==> config.mk <==
export PLATFORM = ihp-sg13g2
export DESIGN_NAME = uart_tx_sched
export DESIGN_NICKNAME = d
export VERILOG_FILES = /design/src/rtl/uart_tx_sched_pkg.sv /design/src/rtl/uart_rr_arbiter.sv /design/src/rtl/uart_tx_sched.sv
export SDC_FILE = /design/constraint.sdc
export NUM_CORES = 1
export LEC_CHECK = 0
export BUFFER_PORTS_ARGS = -buffer_cell sg13g2_buf_2
export CORE_UTILIZATION = 56
export CTS_CLUSTER_SIZE = 6
export DETAILED_ROUTE_END_ITERATION = 12
export GPL_ROUTABILITY_DRIVEN = 0
export PLACE_DENSITY = 0.89
export SYNTH_ARGS = -nofsm -noshare
export SYNTH_HDL_FRONTEND = slang
export SYNTH_HIERARCHICAL = 1
export SYNTH_SLANG_ARGS = --single-unit
==> constraint.sdc <==
create_clock -name clk -period 3.3 [get_ports clk]
set_input_delay 0.495 -clock clk [delete_from_list [all_inputs] [get_ports clk]]
set_output_delay 0.495 -clock clk [all_outputs]
set_load 0.005 [all_outputs]
==> src/rtl/uart_tx_sched_pkg.sv <==
// Shared types and helpers for the round-robin UART TX scheduler.
// HDR_ID_W covers the largest supported requester count (16).
package uart_tx_sched_pkg;

    localparam int MAX_REQ  = 16;
    localparam int HDR_ID_W = 4;

    typedef enum logic [2:0] {
        IDLE,
        HDR,
        SEND,
        WAIT_HI,
        WAIT_LO
    } sched_state_e;

    function automatic logic [HDR_ID_W-1:0] onehot_to_idx(input logic [MAX_REQ-1:0] oh);
        logic [HDR_ID_W-1:0] idx;
        idx = '0;
        for (int i = 0; i < MAX_REQ; i++) begin
            if (oh[i]) idx |= HDR_ID_W'(i);
        end
        return idx;
    endfunction

endpackage

==> src/rtl/uart_rr_arbiter.sv <==
// Combinational round-robin pick: first set req bit at or above rr_ptr,
// otherwise the lowest set bit overall (wrap-around).
module uart_rr_arbiter
    import uart_tx_sched_pkg::*;
#(
    parameter int N_REQ = 4
) (
    input  logic [N_REQ-1:0]    req,
    input  logic [HDR_ID_W-1:0] rr_ptr,
    output logic [N_REQ-1:0]    winner,
    output logic                any
);

    localparam logic [N_REQ-1:0] LSB = {{(N_REQ-1){1'b0}}, 1'b1};

    logic [N_REQ-1:0] upper_mask;
    logic [N_REQ-1:0] upper_req;

    generate
        for (genvar gi = 0; gi < N_REQ; gi++) begin : g_mask
            assign upper_mask[gi] = (HDR_ID_W'(gi) >= rr_ptr);
        end
    endgenerate

    assign upper_req = req & upper_mask;
    // x & (~x + 1) isolates the lowest set bit
    assign winner = (|upper_req) ? (upper_req & (~upper_req + LSB))
                                 : (req & (~req + LSB));
    assign any    = |req;

endmodule

==> src/rtl/uart_tx_sched.sv <==
// Round-robin scheduler sharing one UART TX among N_REQ byte streams.
// Define UART_TX_SCHED_ID_HDR_EN to prefix every grant with a requester-ID frame.
module uart_tx_sched
    import uart_tx_sched_pkg::*;
#(
    parameter int N_REQ      = 4,
    parameter int DATA_WIDTH = 8,
    parameter int MAX_BURST  = 16
) (
    input  logic                        clk,
    input  logic                        reset,
    input  logic [N_REQ-1:0]            req,
    input  logic [N_REQ*DATA_WIDTH-1:0] req_data,
    input  logic [N_REQ-1:0]            req_last,
    output logic [N_REQ-1:0]            req_ack,
    output logic [N_REQ-1:0]            grant,
    output logic [DATA_WIDTH-1:0]       tx_data,
    output logic                        tx_valid,
    input  logic                        tx_busy,
    output logic                        sched_busy
);

    localparam int CNT_W = $clog2(MAX_BURST + 1);

    sched_state_e          state_reg, state_next;
    logic [N_REQ-1:0]      grant_reg, grant_next;
    logic [HDR_ID_W-1:0]   rr_ptr_reg, rr_ptr_next;
    logic [CNT_W-1:0]      burst_cnt_reg, burst_cnt_next;
    logic                  last_q_reg;
    logic [DATA_WIDTH-1:0] tx_data_reg;
    logic                  tx_valid_reg, tx_valid_next;
    logic [N_REQ-1:0]      req_ack_reg;

    logic                  go_send;
    logic                  from_hdr;
    logic                  release_now;
    logic [N_REQ-1:0]      winner;
    logic                  any_req;
    logic [MAX_REQ-1:0]    grant_pad;
    logic [HDR_ID_W-1:0]   g_idx;
    logic [DATA_WIDTH-1:0] data_masked [N_REQ];
    logic [DATA_WIDTH-1:0] sel_data;
    logic                  sel_last;

`ifdef UART_TX_SCHED_ID_HDR_EN
    logic                  go_hdr;
    logic                  in_hdr_reg;
    logic [MAX_REQ-1:0]    grant_next_pad;
`endif

    uart_rr_arbiter #(.N_REQ(N_REQ)) u_arb (
        .req    (req),
        .rr_ptr (rr_ptr_reg),
        .winner (winner),
        .any    (any_req)
    );

    // Byte/last selection follows grant_next so IDLE can launch the first frame directly.
    generate
        for (genvar gi = 0; gi < N_REQ; gi++) begin : g_sel
            assign data_masked[gi] = grant_next[gi] ? req_data[gi*DATA_WIDTH +: DATA_WIDTH] : '0;
        end
    endgenerate

    always_comb begin
        sel_data = '0;
        for (int i = 0; i < N_REQ; i++) sel_data |= data_masked[i];
    end

    assign sel_last = |(grant_next & req_last);

    always_comb begin
        grant_pad = '0;
        grant_pad[N_REQ-1:0] = grant_reg;
    end

    assign g_idx       = onehot_to_idx(grant_pad);
    assign release_now = last_q_reg || (burst_cnt_reg == CNT_W'(MAX_BURST)) || !(|(grant_reg & req));

`ifdef UART_TX_SCHED_ID_HDR_EN
    assign from_hdr = in_hdr_reg;
    always_comb begin
        grant_next_pad = '0;
        grant_next_pad[N_REQ-1:0] = grant_next;
    end
`else
    assign from_hdr = 1'b0;
`endif

    always_comb begin
        state_next     = state_reg;
        grant_next     = grant_reg;
        rr_ptr_next    = rr_ptr_reg;
        burst_cnt_next = burst_cnt_reg;
        go_send        = 1'b0;
`ifdef UART_TX_SCHED_ID_HDR_EN
        go_hdr         = 1'b0;
`endif
        case (state_reg)
            IDLE: begin
                if (any_req) begin
                    grant_next     = winner;
                    burst_cnt_next = '0;
`ifdef UART_TX_SCHED_ID_HDR_EN
                    state_next     = HDR;
                    go_hdr         = 1'b1;
`else
                    state_next     = SEND;
                    go_send        = 1'b1;
`endif
                end
            end
`ifdef UART_TX_SCHED_ID_HDR_EN
            HDR:     state_next = WAIT_HI;
`endif
            SEND:    state_next = WAIT_HI;
            WAIT_HI: if (tx_busy) state_next = WAIT_LO;
            WAIT_LO: begin
                if (!tx_busy) begin
                    if (from_hdr || !release_now) begin
                        state_next = SEND;
                        go_send    = 1'b1;
                    end else begin
                        grant_next  = '0;
                        rr_ptr_next = (g_idx == HDR_ID_W'(N_REQ - 1)) ? '0 : g_idx + HDR_ID_W'(1);
                        state_next  = IDLE;
                    end
                end
            end
            default: state_next = IDLE;
        endcase
        if (go_send) burst_cnt_next = burst_cnt_next + CNT_W'(1);
    end

`ifdef UART_TX_SCHED_ID_HDR_EN
    assign tx_valid_next = go_send | go_hdr;
`else
    assign tx_valid_next = go_send;
`endif

    always_ff @(posedge clk or negedge reset) begin
        if (!reset) begin
            state_reg     <= IDLE;
            grant_reg     <= '0;
            rr_ptr_reg    <= '0;
            burst_cnt_reg <= '0;
            last_q_reg    <= 1'b0;
            tx_data_reg   <= '0;
            tx_valid_reg  <= 1'b0;
            req_ack_reg   <= '0;
        end else begin
            state_reg     <= state_next;
            grant_reg     <= grant_next;
            rr_ptr_reg    <= rr_ptr_next;
            burst_cnt_reg <= burst_cnt_next;
            tx_valid_reg  <= tx_valid_next;
            req_ack_reg   <= go_send ? grant_next : '0;
            if (go_send) begin
                tx_data_reg <= sel_data;
                last_q_reg  <= sel_last;
            end
`ifdef UART_TX_SCHED_ID_HDR_EN
            else if (go_hdr) begin
                tx_data_reg <= DATA_WIDTH'(onehot_to_idx(grant_next_pad));
            end
`endif
        end
    end

`ifdef UART_TX_SCHED_ID_HDR_EN
    always_ff @(posedge clk or negedge reset) begin
        if (!reset)       in_hdr_reg <= 1'b0;
        else if (go_hdr)  in_hdr_reg <= 1'b1;
        else if (go_send) in_hdr_reg <= 1'b0;
    end
`endif

    assign grant      = grant_reg;
    assign req_ack    = req_ack_reg;
    assign tx_data    = tx_data_reg;
    assign tx_valid   = tx_valid_reg;
    assign sched_busy = (state_reg != IDLE);

endmodule

==> flow_summary.json, run 1 <==
{
  "status": "completed",
  "grt_pass1_vias": 1557,
  "yosysUniqueCellTypes": 33,
  "p_seq_share_pct": 51.4,
  "clock-sinks": 28,
  "drive_gt1_share_pct": 28.2,
  "total_leakage_power_nw": 100,
  "grt_overflow_total": 0,
  "critPathLaunchType": "input pin",
  "crit_type": "in -> reg",
  "cp-end-kind": "register",
  "hold_viol": 0,
  "wirelength_mm": 6.16,
  "final_nets": 307,
  "drv_fanout": 0,
  "coreArea_um2": 4930,
  "fp.dieW_um": 108,
  "clockRootBuffer": "buf_4",
  "hpwlAfterDp_mm": 5.12,
  "postRouteAntennaNets": 0,
  "critical-path-max-stage-delay_ns": 0.39,
  "multi_input_area_um2": 1470,
  "worst_hold_path_type": "reg -> reg",
  "holdBufCountCts": 0,
  "start_util_pct": 60.7,
  "clock_skew_ns": 0.00713,
  "fmax_mhz": 541,
  "via_count": 1521,
  "grtUsagemetal3_pct": 11.3,
  "use_metal2_pct": 18.9,
  "metal4_usage_pct": 0,
  "synth_area_per_cell_um2": 15.9,
  "io-pin-count": 61,
  "worst_ep_arrival_time_ns": 1.92,
  "busiest_layer": "Metal2",
  "cts_setup_buffers": 0,
  "period_share_pct": 56.0,
  "power_density_nw_per_um2": 373,
  "ys_seq_area_share_pct": 45.8,
  "diodes": 0,
  "cpMostUsedCell": "buf_1",
  "maxSlewHeadroom_pct": 82.5,
  "grt_max_degree": 9,
  "die_area_um2": 11700,
  "synthCells": 188,
  "post-place-ws_ns": 1.28,
  "placed_cells": 257,
  "final_cell_count_no_fill": 262,
  "largest_reg_flops": 8,
  "ys_ff_latch": 28,
  "clk_latency_ns": 0.19,
  "power.switching_mw": 0.379,
  "final_common_cell": "buf_2",
  "antenna_found_initial": 0,
  "regArea_um2": 1370,
  "cp_top_family": "compound AO/OA/AOI/OAI gates",
  "n_fill_cell": 237,
  "cts_tree": "done",
  "area_delta_synth_final_pct": 22.1,
  "mostFrequentLayoutCells": "60 x buf_2, 28 x dfrbpq_1, 27 x nand2b_1, 18 x nand2_1, 14 x nor2_1",
  "n_tap_cell": 0,
  "max_slew.worst_pin.slew_ns": 0.439,
  "cts-resized-gates": 0,
  "clockPowerShare_pct": 8.8,
  "firstDrtPassIters": 4,
  "path_cells": "buf_2, nor2_1, nand2_1, buf_1, a22oi_1, a221oi_1, buf_1, nand2b_1, nand4_1, mux2_1",
  "drc": 0,
  "grt_pass1_wl_mm": 9.69,
  "netlist_area_um2": 2990,
  "h-tree-depth": 2,
  "swShare_pct": 27.8,
  "layout_setup_ws_ns": 1.45,
  "peakVddDrop_mv": 2.68,
  "worstPathBufferInverterCount": 3,
  "cap_viol_max_count": 0,
  "drt_iter0_drc": 110,
  "routedWlPerCell_um": 23.5,
  "numCtsBuffers": 5,
  "core.rowCount": 18,
  "tns_ns": 0,
  "drv_slew": 0,
  "synth_ff_type": "dfrbpq_1",
  "clock_path_buffers": 2,
  "dieHeight_um": 108,
  "path_clk_slew_ns": 0.04,
  "finalSetupViolCount": 0,
  "numPortBuffers": 60,
  "internal_power_mw": 0.984,
  "rsz0062_at_grt": "false",
  "crit_required_ns": 3.37,
  "yosys_warnings": 4,
  "min_period_ns": 1.85,
  "slowest_stage": "a221oi_1",
  "comb_power_share_pct": 39.8,
  "via_per_inst": 5.81,
  "critPathMaxFanout": 8,
  "grt_usage_pct": 7.28
}
==> power by group through the flow <==
| stage | clock network, mW | logic, mW | registers (mW) |
|---|---|---|---|
| floorplan | 0 | 0.373 | 0.693 |
| global placement | 0 | 0.528 | 0.705 |
| detailed placement | 0 | 0.542 | 0.705 |
| CTS | 0.123 | 0.541 | 0.700 |
| global route | 0.137 | 0.599 | 0.710 |
| finish | 0.120 | 0.542 | 0.700 |
==> metal layers <==
layer   share of wire, %  wire length, um
Metal2                54             3340
Metal3                43             2660
Metal4               2.6              162
Metal5                 0                0
==> cell type report <==
type / instances / area share, %
timing repair buffer: 71 / 17.1
sequential: 28 / 37.5
inverter: 15 / 2.43
tie: 4 / 0.794
multi-input combinational: 139 / 40.2
clock buffer: 5 / 1.99
==> stage by stage <==
| step | hold WS, ns | utilization, % | total power, mW | area [um2] |
|---|---|---|---|---|
| finish | 0.318 | 74.1 | 1.36 | 3650 |
| global route | 0.334 | 74.1 | 1.45 | 3650 |
| CTS | 0.322 | 74.1 | 1.36 | 3650 |
| detailed placement | 0.310 | 72.6 | 1.25 | 3580 |
| global placement | 0.306 | 72.6 | 1.23 | 3580 |
| floorplan | 0.286 | - | 1.07 | 3010 |
==> Yosys cell counts (8+ instances only) <==
master     n  area share [%]
dfrbpq_1  28              46
nand2b_1  27             8.2
nand2_1   18             4.4
nor2_1    14             3.4
inv_1     13             2.4
mux2_1    11             6.7
a221oi_1  10             4.9
nand4_1   10             3.6
o21ai_1    9             2.7
a21oi_1    8             2.4
==> final timing paths <==
kind,from,end,slack (ns),depth (start not counted)
min,tx_data[3],tx_data[3],0.32,1
max reg2reg,state_reg[2],tx_data[1],1.56,8
min in group asynchronous,reset,tx_data[2],0.48,1
min reg2reg,tx_data[3],tx_data[3],0.32,1
max,req[2],tx_data[1],1.45,10
max in group asynchronous,reset,tx_data[3],2.33,3
==> logic make-up (layout without fill, tap and decap cells) <==
logic type | Yosys count | after routing | synth area share (%)
xor gates and xnor gates | 5 | 5 | 2.43
buffers and inverters | 20 | 91 | 4.85
AOI/OAI and AO/OA | 32 | 32 | 12.0
and+or+nand+nor | 91 | 91 | 28.0
DFF | 28 | 28 | 45.8
muxes | 11 | 11 | 6.67
other | 1 | 4 | 0.243
No activity file was read; power rests on OpenSTA's default activity.
==> run 2: changes to the inputs <==
--- a/config.mk
+++ b/config.mk
@@ -6,11 +6,11 @@
 export NUM_CORES = 1
 export LEC_CHECK = 0
 export BUFFER_PORTS_ARGS = -buffer_cell sg13g2_buf_2
-export CORE_UTILIZATION = 56
+export CORE_UTILIZATION = 52
 export CTS_CLUSTER_SIZE = 6
 export DETAILED_ROUTE_END_ITERATION = 12
 export GPL_ROUTABILITY_DRIVEN = 0
-export PLACE_DENSITY = 0.89
+export PLACE_DENSITY = 0.84
 export SYNTH_ARGS = -nofsm -noshare
 export SYNTH_HDL_FRONTEND = slang
 export SYNTH_HIERARCHICAL = 1
==> constraint.sdc (replaced) <==
create_clock -name clk -period 1.8 [get_ports clk]
set_input_delay 0.27 -clock clk [delete_from_list [all_inputs] [get_ports clk]]
set_output_delay 0.27 -clock clk [all_outputs]
set_load 0.005 [all_outputs]
==> run 2 against run 1 <==
- worst hold slack worse by 0.090 ns
- non-clock buffer count grew 4
- die area rose by 5.2%
- wire length shrank 1.7%
- design area is 0.79% higher
- flip-flop and latch count unchanged
- clock skew hardly changed
- register-to-register slack lost 1.3 ns
- clock power rose by 85%
- critical path type is now reg -> reg
- largest power group unchanged
==> flow_summary.json, run 2 (synthesis gave the netlist of run 1 again) <==
{
  "clk_latency_ns": 0.19,
  "critical-path-max-stage-delay_ns": 0.23,
  "min_from": "tx_busy",
  "n_tap_cell": 0,
  "hpwlAfterDp_mm": 5.05,
  "numCtsBuffers": 5,
  "grt_pass1_wl_mm": 9.40,
  "total_leakage_power_nw": 127,
  "worst_ep_arrival_time_ns": 1.64,
  "io-pin-count": 61,
  "critPathLaunchType": "register",
  "clock_path_buffers": 2,
  "drv_fanout": 0,
  "h-tree-depth": 2,
  "grt_usage_pct": 6.70,
  "post-route-util_pct": 68.1,
  "r2r_cells": 8,
  "worst_hold_path_type": "in -> reg",
  "grt_overflow_total": 0,
  "cp-end-kind": "register",
  "path_cells": "nor3_2, buf_1, a22oi_1, a221oi_1, buf_1, nand2b_2, nand4_1, mux2_1",
  "drv_slew": 0,
  "finalSetupViolCount": 0,
  "cap_viol_max_count": 0,
  "dieHeight_um": 111,
  "grt_pass1_vias": 1565,
  "status": "completed",
  "wirelength_mm": 6.06,
  "cp-endpoint": "tx_data[0]",
  "period_share_pct": 87.2,
  "numPortBuffers": 60,
  "path_clk_slew_ns": 0.05,
  "fp.dieW_um": 111,
  "via_count": 1487,
  "slowest_stage": "dfrbpq_1",
  "clock-sinks": 28,
  "critPathMaxFanout": 7,
  "min_period_ns": 1.57,
  "fmax_mhz": 637,
  "clock_skew_ns": 0.00733,
  "largest_reg_flops": 8,
  "core.rowCount": 19,
  "reg2reg_to": "tx_data[0]",
  "timing.reg2reg.setup_slack_ns": 0.23,
  "hold_ws_ns": 0.227,
  "drc": 0,
  "hold_viol": 0,
  "holdBufCountCts": 0,
  "firstDrtPassIters": 4,
  "tns_ns": 0,
  "postRouteAntennaNets": 0,
  "area_delta_synth_final_pct": 23.1,
  "clockRootBuffer": "buf_4",
  "crit_type": "reg -> reg",
  "cts-resized-gates": 0,
  "power_density_nw_per_um2": 681,
  "final_cell_count_no_fill": 266,
  "cts_tree": "done",
  "peakVddDrop_mv": 8.39,
  "start_util_pct": 55.3,
  "final_nets": 311,
  "rsz0062_at_grt": "false",
  "regToRegStartpoint": "state_reg[2]",
  "cts_setup_buffers": 0,
  "diodes": 0,
  "cpMostUsedCell": "buf_1",
  "drt_iter0_drc": 119,
  "via_per_inst": 5.59,
  "placed_cells": 261,
  "crit_required_ns": 1.87,
  "routedWlPerCell_um": 22.8,
  "grt_max_degree": 9,
  "maxSlewHeadroom_pct": 87.7,
  "antenna_found_initial": 0,
  "drive_gt1_share_pct": 27.8,
  "mostFrequentLayoutCells": "60 x buf_2, 28 x dfrbpq_1, 27 x nand2b_1, 18 x nand2_1, 15 x buf_1",
  "coreArea_um2": 5410,
  "crit_start": "state_reg[2]",
  "final_common_cell": "buf_2",
  "die_area_um2": 12300,
  "max_slew.worst_pin.slew_ns": 0.308
}
[run 2: cell count changes in the layout (fill, tap and decap cells not counted)]
cell / previous run / this run
buf_1: 11 / 15
[run 2: power by group]
part | internal, mW | switching, mW
clock network | 0.103 | 0.119
logic | 0.548 | 0.457
registers | 1.16 | 0.119
[run 2: layout make-up]
type                       count  area [um2]
inverter                      15        88.9
multi-input combinational    139        1470
clock buffer                   5        72.6
timing repair buffer          75         653
sequential                    28        1370
fill                         278        1730
tie                            4        29.0
[run 2: routing by layer]
layer   global-route usage, %  wire length [um]  vias up
Metal5                      0                 0        -
Metal1                      -                 -      831
Metal4                      0                87        0
Metal2                   17.5              3540      640
Metal3                   10.3              2420       16
[run 2: worst max-delay path, delay by kind of cell (launching register included)]
family,cells,cell delay [ns]
flip-flops,1,0.23
AND/OR/NAND/NOR,3,0.43
multiplexers,1,0.13
AO/OA/AOI/OAI,2,0.32
buffers and inverters,2,0.35
[run 2: worst min-delay path by stage]
stage                             to  cells after the start
floorplan           burst_cnt_reg[0]                      2
global placement    burst_cnt_reg[0]                      2
detailed placement        tx_data[3]                      1
CTS                     state_reg[0]                      2
global route            state_reg[0]                      2
finish                  state_reg[0]                      2
[run 2: stage by stage]
stage	instance area (um2)	setup WS, ns	total power [mW]
final	3680	0.231	2.51
after global routing	3680	0.107	2.66
after CTS	3680	0.244	2.52
after detailed placement	3610	0.186	2.31
after global placement	3610	0.213	2.28
after floorplan	3010	0.472	1.95
==> run 3: changes to the inputs <==
--- a/config.mk
+++ b/config.mk
@@ -5,12 +5,13 @@
 export SDC_FILE = /design/constraint.sdc
 export NUM_CORES = 1
 export LEC_CHECK = 0
+export ABC_AREA = 1
 export BUFFER_PORTS_ARGS = -buffer_cell sg13g2_buf_2
-export CORE_UTILIZATION = 52
+export CORE_UTILIZATION = 51
 export CTS_CLUSTER_SIZE = 6
 export DETAILED_ROUTE_END_ITERATION = 12
 export GPL_ROUTABILITY_DRIVEN = 0
-export PLACE_DENSITY = 0.84
+export PLACE_DENSITY = 0.83
 export SYNTH_ARGS = -nofsm -noshare
 export SYNTH_HDL_FRONTEND = slang
 export SYNTH_HIERARCHICAL = 1
==> run 3 against run 2 <==
- power decreased by 8.0%
- synthesized cell count is 8.5% higher
- setup slack better by 0.21 ns
- largest cell class unchanged
- wire length grew 1.5%
- clock skew shrank 0.0059 ns
- cell count rose by 5.3%
- non-clock buffer count shrank 5
- register-to-register slack better by 0.21 ns
- clock-buffer cell count is the same
- highest routed layer unchanged
- sequential share of layout area grew 0.77 points
- fmax increased by 15%
==> flow_summary.json, run 3 <==
{
  "area_delta_synth_final_pct": 23.8,
  "n_tap_cell": 0,
  "crit_type": "reg -> reg",
  "post-place-ws_ns": 0.280,
  "firstDrtPassIters": 4,
  "critPathLaunchType": "register",
  "metal2_length_mm": 3.27,
  "yosysMostFrequentCell": "nand2_1",
  "cts_tree": "done",
  "period_share_pct": 75.6,
  "drive_gt1_share_pct": 31.1,
  "final_nets": 325,
  "largest_reg_flops": 8,
  "rsz0062_at_grt": "false",
  "synth_area_leaders": "dfrbpq_1 47%, nand2_1 13%, nor2b_1 6.8%",
  "final_common_cell": "buf_2",
  "min_period_ns": 1.36,
  "numCtsBuffers": 5,
  "grt_pass1_wl_mm": 9.84,
  "placed_area_um2": 3540,
  "drt_iter0_drc": 82,
  "synth_top_area_share_pct": 47.1,
  "clockRootBuffer": "buf_4",
  "p_total_mw": 2.31,
  "antenna_found_initial": 0,
  "routedWlPerCell_um": 22.0,
  "final_cell_count_no_fill": 280,
  "yosysTopAreaCell": "dfrbpq_1",
  "cap_viol_max_count": 0,
  "core.rowCount": 19,
  "max_slew.worst_pin.slew_ns": 0.238,
  "postRouteAntennaNets": 0,
  "cp-end-kind": "register",
  "clk_latency_ns": 0.19,
  "post-route-util_pct": 67.1,
  "crit_required_ns": 1.87,
  "path_clk_slew_ns": 0.05,
  "fmax_mhz": 735,
  "n_fill_cell": 293,
  "holdBufCountCts": 0,
  "clock-sinks": 28,
  "start_util_pct": 54.2,
  "via_count": 1555,
  "synthCells": 204,
  "hpwlAfterDp_mm": 5.14,
  "io-pin-count": 61,
  "h-tree-depth": 2,
  "grt_overflow_total": 0,
  "drv_slew": 0,
  "drc": 0,
  "critPathMaxFanout": 8,
  "wirelength_mm": 6.15,
  "grt_pass1_vias": 1602,
  "netlist_area_um2": 2910,
  "yosysUniqueCellTypes": 25,
  "layout_setup_ws_ns": 0.439,
  "tns_ns": 0,
  "worst_hold_path_type": "in -> reg",
  "ys_ff_latch": 28,
  "fp.dieW_um": 111,
  "diodes": 0,
  "grt_max_degree": 9,
  "grt_usage_pct": 7.24,
  "mostFrequentLayoutCells": "60 x buf_2, 51 x nand2_1, 28 x dfrbpq_1, 22 x nor2b_1, 19 x nand3_1",
  "dieHeight_um": 111,
  "clock_path_buffers": 2,
  "status": "completed",
  "synth_area_per_cell_um2": 14.3,
  "placed_cells": 275,
  "die_area_um2": 12200,
  "worst_ep_arrival_time_ns": 1.43,
  "ys_seq_area_share_pct": 47.1,
  "drv_fanout": 0,
  "total_leakage_power_nw": 128,
  "hold_viol": 0,
  "synth_ff_type": "dfrbpq_1",
  "timing.reg2reg.setup_slack_ns": 0.44,
  "fin_area_um2": 3610,
  "maxSlewHeadroom_pct": 90.5,
  "numPortBuffers": 60,
  "hold_ws_ns": 0.278,
  "metal4_wirelength_um": 107,
  "synth_common_cells": "51 x nand2_1, 28 x dfrbpq_1, 22 x nor2b_1",
  "via_per_inst": 5.55,
  "cts_setup_buffers": 0,
  "clock_skew_ns": 0.00145,
  "cts-resized-gates": 0,
  "power_density_nw_per_um2": 640,
  "peakVddDrop_mv": 9.27,
  "yosys_warnings": 4,
  "wl_metal3_mm": 2.77,
  "coreArea_um2": 5380,
  "finalSetupViolCount": 0
}
-- run 3: where the power goes --
part / switching (mW) / internal, mW
Sequential: 0.0916 / 1.15
Combinational: 0.434 / 0.404
Clock: 0.125 / 0.103
Total: 0.651 / 1.66
-- run 3: worst max-delay path: stages, from the launching register on --
cell and delay [ns]:
dfrbpq_1 0.21, nor2_2 0.05, o21ai_1 0.16, nand4_1 0.15, nand2_1 0.08, nand2_1 0.11, nand2_2 0.07, buf_1 0.17
nand2_1 0.08, nand3_1 0.05, nor2b_1 0.04, nor2b_1 0.06
-- run 3: layer usage --
layer / global-route usage [%] / share of wire (%) / up-vias
Metal1: - / - / 834
Metal2: 19.1 / 53 / 691
Metal3: 10.9 / 45 / 30
Metal4: 0 / 1.7 / 0
Metal5: 0 / 0 / -
-- run 3: kinds of logic (layout without fill, tap and decap cells) --
family                    after synthesis  after routing  synth area share [%]
and+or+nand+nor                       134            134                  40.3
DFF                                    28             28                  47.1
AOI/OAI and AO/OA                      21             21                  6.66
buffers and inverters                  16             89                  3.55
xor gates and xnor gates                3              3                  1.49
other                                   1              4                 0.249
muxes                                   1              1                 0.623
-- run 3: final timing paths --
check | startpoint | endpoint | cells after the start
min reg2reg | burst_cnt_reg[4] | burst_cnt_reg[4] | 2
min | tx_busy | state_reg[2] | 3
min in group asynchronous | reset | state_reg[2] | 1
max reg2reg | rr_ptr_reg[0] | tx_data[0] | 11
max in group asynchronous | reset | tx_data[4] | 2
max | rr_ptr_reg[0] | tx_data[0] | 11
-- run 3: layout make-up --
cell class,count,area (um2),share of cell area (%)
Multi-Input combinational cell,159,1430,39.7
Sequential cell,28,1370,38.0
Timing Repair Buffer,70,617,17.1
Inverter,14,87.1,2.41
Clock buffer,5,72.6,2.01
Tie cell,4,29.0,0.804
